`src/rtl/conv_feed_sequencer_if.sv`:
```
// Output beat stream of the convolution feed sequencer: LANES-wide data with
// weight/last tags and valid/ready flow control.
interface conv_feed_sequencer_if #(
  parameter int DW    = 8,
  parameter int LANES = 8
);
  logic [LANES*DW-1:0] out_data;
  logic                out_valid;
  logic                out_ready;
  logic                out_is_wgt;
  logic                out_last;

  modport master (output out_data, out_valid, out_is_wgt, out_last, input out_ready);
  modport slave  (input out_data, out_valid, out_is_wgt, out_last, output out_ready);
endinterface

```
`src/rtl/conv_feed_sequencer.sv`:
```
// Address generator/stream sequencer: per (kernel, channel) plane reads one KxK
// weight kernel, then sweeps the fmap as K-row bands of column pairs.
module conv_feed_sequencer #(
  parameter int DW     = 8,
  parameter int K      = 4,
  parameter int FMAP_W = 64,
  parameter int FMAP_H = 64,
  parameter int LANES  = 2*K,
  parameter int WA_W   = 16,
  parameter int FA_W   = 20
) (
  input  logic                  clk,
  input  logic                  rst_n,
  input  logic                  in_start_conv,
  input  logic [2:0]            in_cfg_ci,
  input  logic [2:0]            in_cfg_co,
  output logic [WA_W-1:0]       wgt_raddr,
  output logic                  wgt_ren,
  input  logic [LANES*DW-1:0]   wgt_rdata,
  output logic [K*FA_W-1:0]     fmap_raddr,
  output logic                  fmap_ren,
  input  logic [K*2*DW-1:0]     fmap_rdata,
  conv_feed_sequencer_if.master out_if,
  output logic                  out_busy,
  output logic                  out_end_conv
);
  localparam int CW = 16;
  localparam logic [CW-1:0] LAST_B = CW'(K/2 - 1);
  localparam logic [CW-1:0] LAST_C = CW'(FMAP_W/2 - 1);
  localparam logic [CW-1:0] LAST_R = CW'(FMAP_H - K);
  localparam logic [31:0]   HK     = 32'(K/2);
  localparam logic [31:0]   NC     = 32'(FMAP_W/2);
  localparam logic [31:0]   FH     = 32'(FMAP_H);

  typedef enum logic [2:0] {S_IDLE, S_WGT, S_FMAP, S_DRAIN, S_DONE} state_t;

  typedef struct packed {
    logic [LANES*DW-1:0] data;
    logic                is_wgt;
    logic                last;
  } entry_t;

  state_t          state_q, state_d;
  logic [CW-1:0]   b_q, b_d, r_q, r_d, c_q, c_d, p_q, p_d;
  logic [4:0]      ci_q, ci_d, co_q, co_d, ci_max_q, ci_max_d, co_max_q, co_max_d;
  logic            inflight_q, inflight_d, tag_wgt_q, tag_wgt_d, tag_last_q, tag_last_d;
  entry_t          fifo_q [2];
  entry_t          fifo_d [2];
  logic            wr_ptr_q, wr_ptr_d, rd_ptr_q, rd_ptr_d;
  logic [1:0]      count_q, count_d;

  entry_t          in_entry, head;
  logic            valid, pop, fifo_push, fifo_pop, can_issue;
  logic [2:0]      occ;
  logic [31:0]     p32;

  function automatic logic [4:0] cfg_max(input logic [2:0] v);
    return {(v > 3'd3) ? 2'd3 : v[1:0], 3'b111};
  endfunction

  // Output stage: an empty FIFO forwards returning read data straight to the
  // consumer; anything not taken that cycle is captured for later.
  always_comb begin
    in_entry.is_wgt = tag_wgt_q;
    in_entry.last   = tag_last_q;
    in_entry.data   = wgt_rdata;
    if (!tag_wgt_q) begin
      for (int unsigned i = 0; i < K; i++) begin
        in_entry.data[i*DW +: DW]     = fmap_rdata[(2*i)*DW +: DW];
        in_entry.data[(K+i)*DW +: DW] = fmap_rdata[(2*i+1)*DW +: DW];
      end
    end
    head      = (count_q != 2'd0) ? fifo_q[rd_ptr_q] : in_entry;
    valid     = (count_q != 2'd0) || inflight_q;
    pop       = valid && out_if.out_ready;
    fifo_pop  = pop && (count_q != 2'd0);
    fifo_push = inflight_q && !(pop && (count_q == 2'd0));
    fifo_d    = fifo_q;
    if (fifo_push) fifo_d[wr_ptr_q] = in_entry;
    wr_ptr_d  = wr_ptr_q ^ fifo_push;
    rd_ptr_d  = rd_ptr_q ^ fifo_pop;
    count_d   = count_q + {1'b0, fifo_push} - {1'b0, fifo_pop};
    occ       = 3'(count_q) + 3'(inflight_q) - 3'(pop);
    can_issue = (occ <= 3'd1);

    out_if.out_valid  = valid;
    out_if.out_data   = valid ? head.data   : '0;
    out_if.out_is_wgt = valid ? head.is_wgt : 1'b0;
    out_if.out_last   = valid ? head.last   : 1'b0;
  end

  always_comb begin
    state_d  = state_q;
    b_d      = b_q;
    r_d      = r_q;
    c_d      = c_q;
    p_d      = p_q;
    ci_d     = ci_q;
    co_d     = co_q;
    ci_max_d = ci_max_q;
    co_max_d = co_max_q;
    wgt_ren  = 1'b0;
    fmap_ren = 1'b0;
    tag_last_d = 1'b0;
    case (state_q)
      S_IDLE: begin
        if (in_start_conv) begin
          state_d  = S_WGT;
          ci_max_d = cfg_max(in_cfg_ci);
          co_max_d = cfg_max(in_cfg_co);
          b_d = '0; r_d = '0; c_d = '0; p_d = '0; ci_d = '0; co_d = '0;
        end
      end
      S_WGT: begin
        if (can_issue) begin
          wgt_ren = 1'b1;
          if (b_q == LAST_B) begin
            b_d     = '0;
            state_d = S_FMAP;
          end else begin
            b_d = b_q + 1'b1;
          end
        end
      end
      S_FMAP: begin
        if (can_issue) begin
          fmap_ren   = 1'b1;
          tag_last_d = (r_q == LAST_R) && (c_q == LAST_C);
          if (c_q != LAST_C) begin
            c_d = c_q + 1'b1;
          end else begin
            c_d = '0;
            if (r_q != LAST_R) begin
              r_d = r_q + 1'b1;
            end else begin
              r_d = '0;
              p_d = p_q + 1'b1;
              if (ci_q != ci_max_q) begin
                ci_d    = ci_q + 1'b1;
                state_d = S_WGT;
              end else if (co_q != co_max_q) begin
                ci_d    = '0;
                co_d    = co_q + 1'b1;
                state_d = S_WGT;
              end else begin
                state_d = S_DRAIN;
              end
            end
          end
        end
      end
      S_DRAIN: if (count_d == 2'd0) state_d = S_DONE;
      S_DONE:  state_d = S_IDLE;
      default: state_d = S_IDLE;
    endcase
    inflight_d   = wgt_ren | fmap_ren;
    tag_wgt_d    = wgt_ren;
    out_busy     = (state_q == S_WGT) || (state_q == S_FMAP) || (state_q == S_DRAIN);
    out_end_conv = (state_q == S_DONE);
  end

  always_comb begin
    p32        = 32'(p_q);
    wgt_raddr  = wgt_ren ? WA_W'(p32 * HK + 32'(b_q)) : '0;
    fmap_raddr = '0;
    if (fmap_ren) begin
      for (int unsigned i = 0; i < K; i++)
        fmap_raddr[i*FA_W +: FA_W] = FA_W'((p32 * FH + 32'(r_q) + 32'(i)) * NC + 32'(c_q));
    end
  end

  always_ff @(posedge clk) begin
    if (!rst_n) begin
      state_q    <= S_IDLE;
      b_q        <= '0;
      r_q        <= '0;
      c_q        <= '0;
      p_q        <= '0;
      ci_q       <= '0;
      co_q       <= '0;
      ci_max_q   <= '0;
      co_max_q   <= '0;
      inflight_q <= 1'b0;
      tag_wgt_q  <= 1'b0;
      tag_last_q <= 1'b0;
      fifo_q     <= '{default: '0};
      wr_ptr_q   <= 1'b0;
      rd_ptr_q   <= 1'b0;
      count_q    <= '0;
    end else begin
      state_q    <= state_d;
      b_q        <= b_d;
      r_q        <= r_d;
      c_q        <= c_d;
      p_q        <= p_d;
      ci_q       <= ci_d;
      co_q       <= co_d;
      ci_max_q   <= ci_max_d;
      co_max_q   <= co_max_d;
      inflight_q <= inflight_d;
      tag_wgt_q  <= tag_wgt_d;
      tag_last_q <= tag_last_d;
      fifo_q     <= fifo_d;
      wr_ptr_q   <= wr_ptr_d;
      rd_ptr_q   <= rd_ptr_d;
      count_q    <= count_d;
    end
  end
endmodule
```
`src/flat_wrapper.sv`:
```
// flat-port wrapper written by rule: the top's interface ports become plain ports
module conv_feed_sequencer_flat 
#(
  parameter int DW     = 8,
  parameter int K      = 4,
  parameter int FMAP_W = 64,
  parameter int FMAP_H = 64,
  parameter int LANES  = 2*K,
  parameter int WA_W   = 16,
  parameter int FA_W   = 20
)
  (clk, rst_n, in_start_conv, in_cfg_ci, in_cfg_co, wgt_raddr, wgt_ren, wgt_rdata, fmap_raddr, fmap_ren, fmap_rdata, out_busy, out_end_conv, out_if_out_data, out_if_out_valid, out_if_out_is_wgt, out_if_out_last, out_if_out_ready);
  conv_feed_sequencer_if #(.DW(DW), .LANES(LANES)) out_if_i ();
  input  logic clk;
  input  logic rst_n;
  input  logic in_start_conv;
  input  logic [2:0] in_cfg_ci;
  input  logic [2:0] in_cfg_co;
  output logic [WA_W-1:0] wgt_raddr;
  output logic wgt_ren;
  input  logic [LANES*DW-1:0] wgt_rdata;
  output logic [K*FA_W-1:0] fmap_raddr;
  output logic fmap_ren;
  input  logic [K*2*DW-1:0] fmap_rdata;
  output logic out_busy;
  output logic out_end_conv;
  output wire logic [$bits(out_if_i.out_data)-1:0] out_if_out_data;
  output wire logic [$bits(out_if_i.out_valid)-1:0] out_if_out_valid;
  output wire logic [$bits(out_if_i.out_is_wgt)-1:0] out_if_out_is_wgt;
  output wire logic [$bits(out_if_i.out_last)-1:0] out_if_out_last;
  input wire logic [$bits(out_if_i.out_ready)-1:0] out_if_out_ready;
  assign out_if_out_data = out_if_i.out_data;
  assign out_if_out_valid = out_if_i.out_valid;
  assign out_if_out_is_wgt = out_if_i.out_is_wgt;
  assign out_if_out_last = out_if_i.out_last;
  assign out_if_i.out_ready = out_if_out_ready;
  conv_feed_sequencer #(.DW(DW), .K(K), .FMAP_W(FMAP_W), .FMAP_H(FMAP_H), .LANES(LANES), .WA_W(WA_W), .FA_W(FA_W)) u_core (.clk(clk), .rst_n(rst_n), .in_start_conv(in_start_conv), .in_cfg_ci(in_cfg_ci), .in_cfg_co(in_cfg_co), .wgt_raddr(wgt_raddr), .wgt_ren(wgt_ren), .wgt_rdata(wgt_rdata), .fmap_raddr(fmap_raddr), .fmap_ren(fmap_ren), .fmap_rdata(fmap_rdata), .out_if(out_if_i), .out_busy(out_busy), .out_end_conv(out_end_conv));
endmodule
```
`config.mk`:
```
export PLATFORM = asap7
export DESIGN_NAME = conv_feed_sequencer_flat
export DESIGN_NICKNAME = d
export VERILOG_FILES = /design/src/rtl/conv_feed_sequencer_if.sv /design/src/rtl/conv_feed_sequencer.sv /design/src/flat_wrapper.sv
export SDC_FILE = /design/constraint.sdc
export NUM_CORES = 1
export LEC_CHECK = 0
export BUFFER_PORTS_ARGS = -buffer_cell BUFx2_ASAP7_75t_R
export CAP_MARGIN = 30
export CORE_UTILIZATION = 31
export CORNER = WC
export DETAILED_ROUTE_END_ITERATION = 10
export GPL_TIMING_DRIVEN = 0
export PLACE_DENSITY_LB_ADDON = 0.08
export SLEW_MARGIN = 30
export SYNTH_ARGS = -nofsm -noshare
export SYNTH_HDL_FRONTEND = slang
export SYNTH_SLANG_ARGS = --single-unit
export TNS_END_PERCENT = 20
```
`constraint.sdc`:
```
# times in ps, capacitances in fF
create_clock -name clk -period 1050 [get_ports clk]
set_input_delay 105 -clock clk [delete_from_list [all_inputs] [get_ports clk]]
set_output_delay 105 -clock clk [all_outputs]
set_load 1 [all_outputs]
```
==> results.toml, run 1 <==
[clocking]
clk_latency_ps = 122
cts.sinks = 220
cts.clk_slew.worst_paths_ps = 21
cts_max_level = 1
cts_made_buffers = 16
cts_tree = "done"
root_buffer = "BUFx8"
clockBufferDepth = 3

[run]
drv_cap = 0

[route]
ant_nets = 0
routed-via-count = 19977
wl_m4_um = 483
post-route-drc-count = 0
drt_pass1_iterations = 4
viasPerCell = 7.238
wl_um = 7231
drt-initial-drc-count = 388
wl_m3_um = 3470
wire_per_inst_um = 2.620
drt-m2-wl_um = 3056

[sta]
slew_headroom_pct = 44.39
grt_setup_unrepaired = "true"
fin_crit_sh_pct = 102.8
max_freq_ghz = 0.9260
clock_skew_ps = 12.33
finalMaxSlewViolations = 0
timing.final.ws_setup_ps = -29.89
layout_min_cycle_time_ps = 1080
setup_viol = 5
setup-tns-final_ps = -90.14
hold_viol = 0
worst_pin_slew_ps = 177.9

[logic_synthesis]
synth_top_area_share_pct = 25.61
netlist_area_um2 = 250.5
yosysUniqueCellTypes = 43
ys_warn_count = 1
netlist_top_cells_area = "DFFHQNx1 (26%), OA211x2 (9.7%), BUFx2 (9.7%)"
synth-seq-cells = 220
yosysTopAreaCell = "DFFHQNx1"
syn-instance-count = 2150
synth.yosys.seq_area_share_pct = 25.61
avgSynthCellArea_um2 = 0.1165
synth_nets = 2306

[final_layout]
layout_common_cells = "BUFx2 (640), NAND2x1 (241), DFFHQNx1 (220), OA211x2 (209), AO21x1 (180)"
diodes = 0
syn_to_final_growth_pct = 15.54
finalNonFillerCells = 2760
nets = 2647
final_common_cell = "BUFx2"
final_layout_size_suffix_gt1_share_pct = 53.98
postLayoutCellArea_um2 = 289.5

[global_routing]
overflow = 0
grt_use_m4_pct = 1.959
use_m3_pct = 18.68
grt.busiest_layer = "M2"
grt_max_degree = 22
grt_util_m2_pct = 21.59
grt_pass1_vias = 18453
grtUsageTotal_pct = 9.069
grt_pass1_wl_um = 10660

[critical_path]
required_ps = 945
arrival_ps = 975
slowest_stage = "DFFHQNx1"
startpoint_type = "flip-flop"
cp_top_family = "adder cells"
slowest_delay_ps = 93
crit_cells = 18
path_cells = "BUFx2, INVx1, FAx1, INVx1, FAx1, MAJx2, MAJx2, MAJx2, MAJx2, MAJx2, MAJx2, INVx2, FAx1, INVx1, AND4x1, XNOR2x2, AND2x2, BUFx3"
path_max_fanout = 9
crit_type = "flip-flop to primary output"
r2r_setup_slack_ps = 295
cp.buffers_inverters = 6
cp-end-kind = "primary output"
r2r_cells = 11
critPathMostFrequentCell = "MAJx2"

[floorplanning]
die-width_um = 30.43
rows = 104
die_height_um = 30.43
coreArea_um2 = 796.1
io_pins = 305
initial_utilization_pct = 31.47
die-area_um2 = 925.9

[hold_path]
hp-class = "input pin to flip-flop"
min_path_cells = 3

[pwr]
leakage_nw = 4553
total_power_mw = 0.6319
peakVddDrop_uv = 937.9
powerDensity_nw_per_um2 = 2183

[placed_design]
dp_cells = 2714
placedInstanceArea_um2 = 280.2
io_buffers = 303
gp_congestion = 0.5574
dp_hpwl_um = 5571

[run_status]
status = "complete, but fails checks"
failed_checks = "negative setup slack"
[cells in the mapped netlist]
| library cell | instances |
|---|---|
| AND5x1 | 8 |
| AO221x1 | 17 |
| OA222x2 | 1 |
| DFFHQNx1 | 220 |
| OR4x1 | 26 |
| AOI211x1 | 6 |
| AND2x4 | 1 |
| AO22x1 | 7 |
| XNOR2x1 | 1 |
| OAI22x1 | 1 |
| NAND3x1 | 3 |
| INVx2 | 2 |
| AO32x1 | 9 |
| BUFx3 | 5 |
| BUFx2 | 332 |
| NOR2x1 | 56 |
| OA31x2 | 3 |
| FAx1 | 18 |
| AO33x2 | 1 |
| OA33x2 | 2 |
| AND3x1 | 85 |
| NAND2x1 | 241 |
| OR2x2 | 35 |
| AO21x1 | 180 |
| AOI22x1 | 1 |
| OA22x2 | 6 |
| XNOR2x2 | 100 |
| OA221x2 | 4 |
| NOR3x1 | 1 |
| MAJx2 | 34 |
| XOR2x2 | 56 |
| AOI221x1 | 1 |
| AOI21x1 | 14 |
| OA21x2 | 46 |
| INVx1 | 147 |
| OAI21x1 | 21 |
| OA211x2 | 209 |
| AND4x1 | 15 |
| AND2x2 | 153 |
| AO211x2 | 1 |
| AO31x2 | 3 |
| OR5x1 | 13 |
| OR3x1 | 65 |
[cell families (layout without fill, tap and decap cells)]
| family | after synthesis | after routing | share of synthesized area, % |
|---|---|---|---|
| flip-flops | 220 | 220 | 25.61 |
| AND/OR/NAND/NOR | 702 | 702 | 25.13 |
| adder cells (fa/ha/maj) | 52 | 52 | 3.247 |
| buffers and inverters | 486 | 835 | 12.45 |
| AO/OA/AOI/OAI | 533 | 533 | 23.51 |
| XOR/XNOR | 157 | 157 | 10.06 |
[registers in the layout (all words and copies together), names as in the netlist, 2 cells and up]
name / count
u_core.r_q: 16
u_core.b_q: 16
u_core.fifo_q: 132
u_core.ci_q: 5
u_core.p_q: 15
u_core.state_q: 3
u_core.ci_max_q: 3
u_core.co_q: 5
u_core.co_max_q: 2
u_core.count_q: 2
u_core.c_q: 16
[where the power goes]
group / internal [mW] / total [mW] / switching, mW
Sequential: 0.223 / 0.234 / 0.0110
Clock: 0.0903 / 0.166 / 0.0754
Combinational: 0.110 / 0.232 / 0.118
Total: 0.423 / 0.632 / 0.204
[per-stage QoR]
stage               setup WS, ps  hold slack, ps  util, %
floorplan                  93.54           93.67        -
global placement          -8.096           100.6    35.20
CTS                       -48.41           53.53    36.32
global route              -66.82           55.63    36.36
finish                    -29.89           60.01    36.36
detailed placement        -6.829           102.0    35.20
[cell type report]
class	count	area, um2
Clock inverter	4	0.6124
Sequential cell	220	64.15
Inverter	149	6.634
Timing Repair Buffer	323	23.79
Buffer	337	25.62
Fill cell	4052	506.6
Clock buffer	22	5.730
Multi-Input combinational cell	1444	155.3
Tap cell	261	7.611
[path summary, 6_finish.rpt]
path                             end                from
setup reg to reg      u_core.co_q[4]       u_core.c_q[7]
hold / removal       u_core.rd_ptr_q    out_if_out_ready
hold reg to reg   u_core.ci_max_q[2]  u_core.ci_max_q[2]
setup / recovery      fmap_raddr[19]       u_core.c_q[7]
[per-layer routing]
layer	up-vias	part of all wire, %
M2	11108	42
M1	7792	-
M6	0	0
M7	-	0
M3	888	48
M5	0	3.1
M4	189	6.7
[worst register-to-register path, stage by stage (launching register included)]
cell      delay [ps]
DFFHQNx1          92
BUFx2             61
INVx1             57
OR5x1             89
OA21x2            53
OR3x1             58
BUFx3             50
OR3x1             72
OR3x1             65
OR3x1             57
XOR2x2            53
AND2x2            28
[timing repair]
| action | CTS | global route |
|---|---|---|
| cloned | 0 | 0 |
| hold buffers | 0 | 0 |
| setup endpoints to repair | 23 | 14 |
| setup buffers | 18 | 2 |
| pin swaps | 15 | 11 |
| resized for setup | 37 | 5 |
Power figures use the tool's default switching activity.
==> inputs of run 2 (changes only) <==
- REMOVE_ABC_BUFFERS: unset -> 1
==> run 2 against run 1 <==
  * Highest routed layer unchanged
  * Final cell count is 8.5% lower
  * Clock power hardly changed
  * Flip-flop and latch count stayed put
  * Sequential share of layout area is 1.0 points higher
  * The flow still finishes with violations (negative setup slack)
  * Count of clock-buffer cells in the layout is 2 higher
  * First-iteration DRC count is 23% lower
  * Clock skew is 0.96 ps lower
  * Cell area is 4.1% lower
  * Critical path depth is 2 higher
  * Combinational power is 6% lower
  * Critical path type unchanged
  * Setup slack better by 12 ps
==> results.toml, run 2 (synthesis gave the netlist of run 1 again) <==
[run_status]
status = "complete, but fails checks"
failed_checks = "negative setup slack"

[final_layout]
regMostFlops = "u_core.fifo_q"
largest_reg_flops = 132
diodes = 0
layout_common_cells = "BUFx2 (332), NAND2x1 (241), OA211x2 (209), DFFHQNx1 (208), AO21x1 (179)"
final_layout_size_suffix_gt1_share_pct = 50.04
syn_to_final_growth_pct = 10.84
postLayoutCellArea_um2 = 277.7
nets = 2411
final_common_cell = "BUFx2"
finalNonFillerCells = 2525

[placed_design]
dp_cells = 2473
io_buffers = 304
gp_congestion = 0.5447
dp_hpwl_um = 4809
placedInstanceArea_um2 = 268.7

[pwr]
powerDensity_nw_per_um2 = 2236
leakage_nw = 4323
total_power_mw = 0.6210
peakVddDrop_uv = 956.1

[run]
drv_cap = 0

[sta]
finalMaxSlewViolations = 0
worst_pin_slew_ps = 207.8
slew_headroom_pct = 35.05
clock_skew_ps = 11.37
hold_viol = 0
grt_setup_unrepaired = "true"
setup-tns-final_ps = -29.68
max_freq_ghz = 0.9361
setup_viol = 3
fin_crit_sh_pct = 101.7
timing.final.ws_setup_ps = -18.22
layout_min_cycle_time_ps = 1068

[clocking]
cts_made_buffers = 16
cts_hold_buf = 0
clk_latency_ps = 121
cts.sinks = 220
cts_tree = "done"
cts_max_level = 1
clockBufferDepth = 3
cts.clk_slew.worst_paths_ps = 21
root_buffer = "BUFx8"

[critical_path]
startpoint_type = "flip-flop"
crit_type = "flip-flop to primary output"
cp-end-kind = "primary output"
arrival_ps = 963
required_ps = 945
path_max_fanout = 4

[floorplanning]
die-area_um2 = 925.9
io_pins = 305
rows = 104
die-width_um = 30.43
coreArea_um2 = 796.1
initial_utilization_pct = 31.47
die_height_um = 30.43

[global_routing]
overflow = 0
grt_pass1_wl_um = 9400
grtUsageTotal_pct = 7.812
grt_pass1_vias = 16866
grt_max_degree = 65

[route]
post-route-drc-count = 0
ant_nets = 0
wire_per_inst_um = 2.489
wl_um = 6285
drt_pass1_iterations = 4
drt-initial-drc-count = 297
routed-via-count = 18551
viasPerCell = 7.347

[hold_path]
hp-class = "input pin to flip-flop"
## run 2: layout make-up
| class | count | area [um2] |
|---|---|---|
| repair buffers | 424 | 37.14 |
| fillers | 3908 | 518.4 |
| well taps | 261 | 7.611 |
| clock inverters | 3 | 0.5395 |
| inverters | 149 | 6.809 |
| multi-input cells | 1444 | 155.5 |
| flip-flops and latches | 220 | 64.36 |
| clock buffers | 24 | 5.788 |
## run 2: layer usage
layer	up-vias	GRT usage [%]	wire, um
M1	7321	-	-
M2	10270	19.24	2761
M3	781	15.54	2936
M4	179	1.678	394
M5	0	1.462	193
M6	0	0	0
M7	-	0	0
## run 2: critical path: stages, from the launching register on
cell      delay [ps]
DFFHQNx2          97
BUFx6f            39
NOR2x2            17
INVx2             16
FAx1              44
FAx1              40
INVx1             29
FAx1              39
MAJx2             54
MAJx2             48
MAJx2             46
MAJx2             48
MAJx2             46
MAJx2             45
INVx2             14
FAx1              30
INVx1             28
AND4x1            50
XNOR2x2           55
AND2x2            30
BUFx3             27
## run 2: path summary, 6_finish.rpt
path | startpoint | endpoint | slack (ps) | depth (start not counted)
worst min register to register | u_core.ci_max_q[2] | u_core.ci_max_q[2] | 101 | 1
worst max register to register | u_core.c_q[8] | u_core.p_q[14] | 248 | 9
worst min-delay path | out_if_out_ready | u_core.rd_ptr_q | 63 | 3
worst max-delay path | u_core.r_q[0] | fmap_raddr[19] | -18 | 20
## run 2: through the flow
| step | hold slack (ps) | utilization, % | setup WS, ps |
|---|---|---|---|
| after floorplan | 93.67 | - | -31.33 |
| final | 62.75 | 34.88 | -18.22 |
| after global placement | 102.3 | 32.12 | -289.2 |
| after detailed placement | 101.7 | 33.75 | 24.26 |
| after global routing | 56.64 | 34.88 | -52.84 |
| after CTS | 54.26 | 34.76 | -38.59 |
## run 2: what timing repair did
| action | 4_1_cts | 5_1_grt |
|---|---|---|
| pin swaps | 11 | 12 |
| endpoints found under the setup margin | 18 | 13 |
| setup buffers | 17 | 8 |
| gates resized for setup | 16 | 8 |
## run 2: power by group
| group | total (mW) | internal (mW) | switching, mW |
|---|---|---|---|
| combinational | 0.218 | 0.109 | 0.106 |
| sequential | 0.239 | 0.223 | 0.0156 |
| clock | 0.164 | 0.0892 | 0.0745 |
| total | 0.621 | 0.421 | 0.196 |
==> inputs of run 3 (changes only) <==
==> constraint.sdc (replaced) <==
# times in ps, capacitances in fF
create_clock -name clk -period 1050 [get_ports clk]
set_input_delay 157.5 -clock clk [delete_from_list [all_inputs] [get_ports clk]]
set_output_delay 157.5 -clock clk [all_outputs]
set_load 1 [all_outputs]
==> run 3 against run 2 <==
  * The run still ends with negative setup slack unresolved
  * Sequential power is essentially flat
  * Routed wire length grew 0.25%
  * Clock power hardly changed
  * Fmax fell by 4.7%
  * Combinational power is essentially flat
  * Final cell count increased by 0.24%
  * Utilization increased by 0.075 points
  * Register-to-register slack about the same
  * Critical endpoint unchanged
==> results.toml, run 3 (synthesis gave the netlist of run 1 again) <==
[run_status]
status = "complete, but fails checks"
failed_checks = "negative setup slack"

[sta]
clock_skew_ps = 11.46
grt_setup_unrepaired = "true"
fin_crit_sh_pct = 106.7
setup-tns-final_ps = -421.5
max_freq_ghz = 0.8925
layout_min_cycle_time_ps = 1120
setup_viol = 14
hold_viol = 0
finalMaxSlewViolations = 0
timing.final.ws_setup_ps = -70.45
slew_headroom_pct = 35.26
worst_pin_slew_ps = 207.2

[critical_path]
r2r-end = "u_core.p_q[14]"
r2r_cells = 9
cp-startpoint = "u_core.r_q[0]"
slowest_delay_ps = 97
arrival_ps = 963
critPathMostFrequentCell = "MAJx2"
crit_type = "flip-flop to primary output"
rr_startpoint = "u_core.c_q[8]"
cp-end-kind = "primary output"
crit_path_end = "fmap_raddr[19]"
startpoint_type = "flip-flop"
path_cells = "BUFx6f, NOR2x2, INVx2, FAx1, FAx1, INVx1, FAx1, MAJx2, MAJx2, MAJx2, MAJx2, MAJx2, MAJx2, INVx2, FAx1, INVx1, AND4x1, XNOR2x2, AND2x2, BUFx3"
slowest_stage = "DFFHQNx2"
r2r_setup_slack_ps = 248
path_max_fanout = 4
required_ps = 893

[global_routing]
use_m3_pct = 15.58
grt_util_m2_pct = 19.30
grt.busiest_layer = "M2"
grt_pass1_wl_um = 9419
overflow = 0
grtUsageTotal_pct = 7.831
grt_pass1_vias = 16909
grt_use_m4_pct = 1.678
grt_max_degree = 65

[final_layout]
diodes = 0
final_layout_size_suffix_gt1_share_pct = 50.26
layout_common_cells = "BUFx2 (329), NAND2x1 (241), OA211x2 (209), DFFHQNx1 (206), AO21x1 (179)"
final_common_cell = "BUFx2"
regMostFlops = "u_core.fifo_q"
largest_reg_flops = 132
nets = 2417
finalNonFillerCells = 2531
fill_cells = 3913
syn_to_final_growth_pct = 11.08

[placed_design]
dp_cells = 2473
io_buffers = 304
dpl_worst_slack_ps = -28.24
gp_congestion = 0.5447
dp_hpwl_um = 4809

[floorplanning]
io_pins = 305
rows = 104
coreArea_um2 = 796.1
initial_utilization_pct = 31.47
die_height_um = 30.43
die-width_um = 30.43
die-area_um2 = 925.9

[clocking]
cts_hold_buf = 0
clockBufferDepth = 3
cts.clk_slew.worst_paths_ps = 22
cts_max_level = 1
cts_tree = "done"
root_buffer = "BUFx8"
cts.sinks = 220
clk_latency_ps = 121
cts_made_buffers = 16

[route]
ant_nets = 0
wire_per_inst_um = 2.490
wl_um = 6301
viasPerCell = 7.343
wl_m3_um = 2937
drt-initial-drc-count = 267
post-route-drc-count = 0
drt-m2-wl_um = 2767
drt_pass1_iterations = 4
routed-via-count = 18585
wl_m4_um = 401

[hold_path]
hp-class = "flip-flop to flip-flop"
min_path_cells = 1

[pwr]
leakage_nw = 4340
powerDensity_nw_per_um2 = 2235
power.share.clock_pct = 26.3
total_power_mw = 0.6219
p_int_mw = 0.4215
swShare_pct = 31.53
pwr-share-seq_pct = 38.3
comb_power_share_pct = 35.3
p_sw_mw = 0.1961
peakVddDrop_uv = 957.2

[run]
drv_cap = 0
## run 3: changes by cell type in the layout (fill, tap and decap cells not counted)
cell / before / now
DFFHQNx2: 10 / 12
AND3x2: 0 / 1
BUFx3: 36 / 45
INVx1: 138 / 139
BUFx2: 332 / 329
AND3x1: 85 / 84
INVx2: 8 / 7
DFFHQNx1: 208 / 206
## run 3: stage by stage
step | utilization [%] | hold slack, ps | cell area (um2)
floorplan | - | 93.67 | 225.9
global placement | 32.12 | 102.3 | 255.7
detailed placement | 33.75 | 101.7 | 268.7
CTS | 34.82 | 102.0 | 277.2
global route | 34.96 | 106.2 | 278.3
finish | 34.96 | 100.8 | 278.3
## run 3: what timing repair did
item                                    in CTS  in global routing
resized for setup                           19                 16
setup buffers                               23                  8
endpoints found under the setup margin      27                 24
pin swaps                                   13                 20
## run 3: cell type report
cell class	instances	area, um2	area share [%]
Tap cell	261	7.611	2.735
Multi-Input combinational cell	1444	155.5	55.87
Sequential cell	220	64.39	23.13
Inverter	149	6.794	2.441
Clock buffer	24	5.788	2.080
Clock inverter	3	0.5395	0.1938
Timing Repair Buffer	430	37.70	13.55
## run 3: worst min path at each step
| stage | from | slack, ps | end |
|---|---|---|---|
| after CTS | u_core.ci_max_q[2] | 102 | u_core.ci_max_q[2] |
| after global routing | u_core.ci_max_q[2] | 106 | u_core.ci_max_q[2] |
| final | u_core.ci_max_q[2] | 101 | u_core.ci_max_q[2] |
| after detailed placement | u_core.ci_max_q[2] | 102 | u_core.ci_max_q[2] |
| after global placement | u_core.ci_max_q[2] | 102 | u_core.ci_max_q[2] |
| after floorplan | u_core.ci_max_q[2] | 94 | u_core.ci_max_q[2] |
## run 3: power groups by stage
stage,Combinational [mW],Clock (mW),Sequential (mW)
6_report,0.220,0.164,0.238
5_1_grt,0.233,0.175,0.239
4_1_cts,0.222,0.168,0.238
3_5_place_dp,0.219,0,0.246
3_3_place_gp,0.217,0,0.253
2_1_floorplan,0.157,0,0.249
## run 3: critical path: cells and delay by family, from the launching register on
family                     cells  cell delay [ps]
adders and majority gates     10              439
buffers and inverters          6              153
DFF                            1               97
and+or+nand+nor                3               96
xor gates and xnor gates       1               55
## run 3: routing by layer
layer,share of wire (%),vias to the layer above
M7,0,-
M6,0,0
M1,-,7333
M3,47,794
M4,6.4,173
M5,3.1,0
M2,44,10285
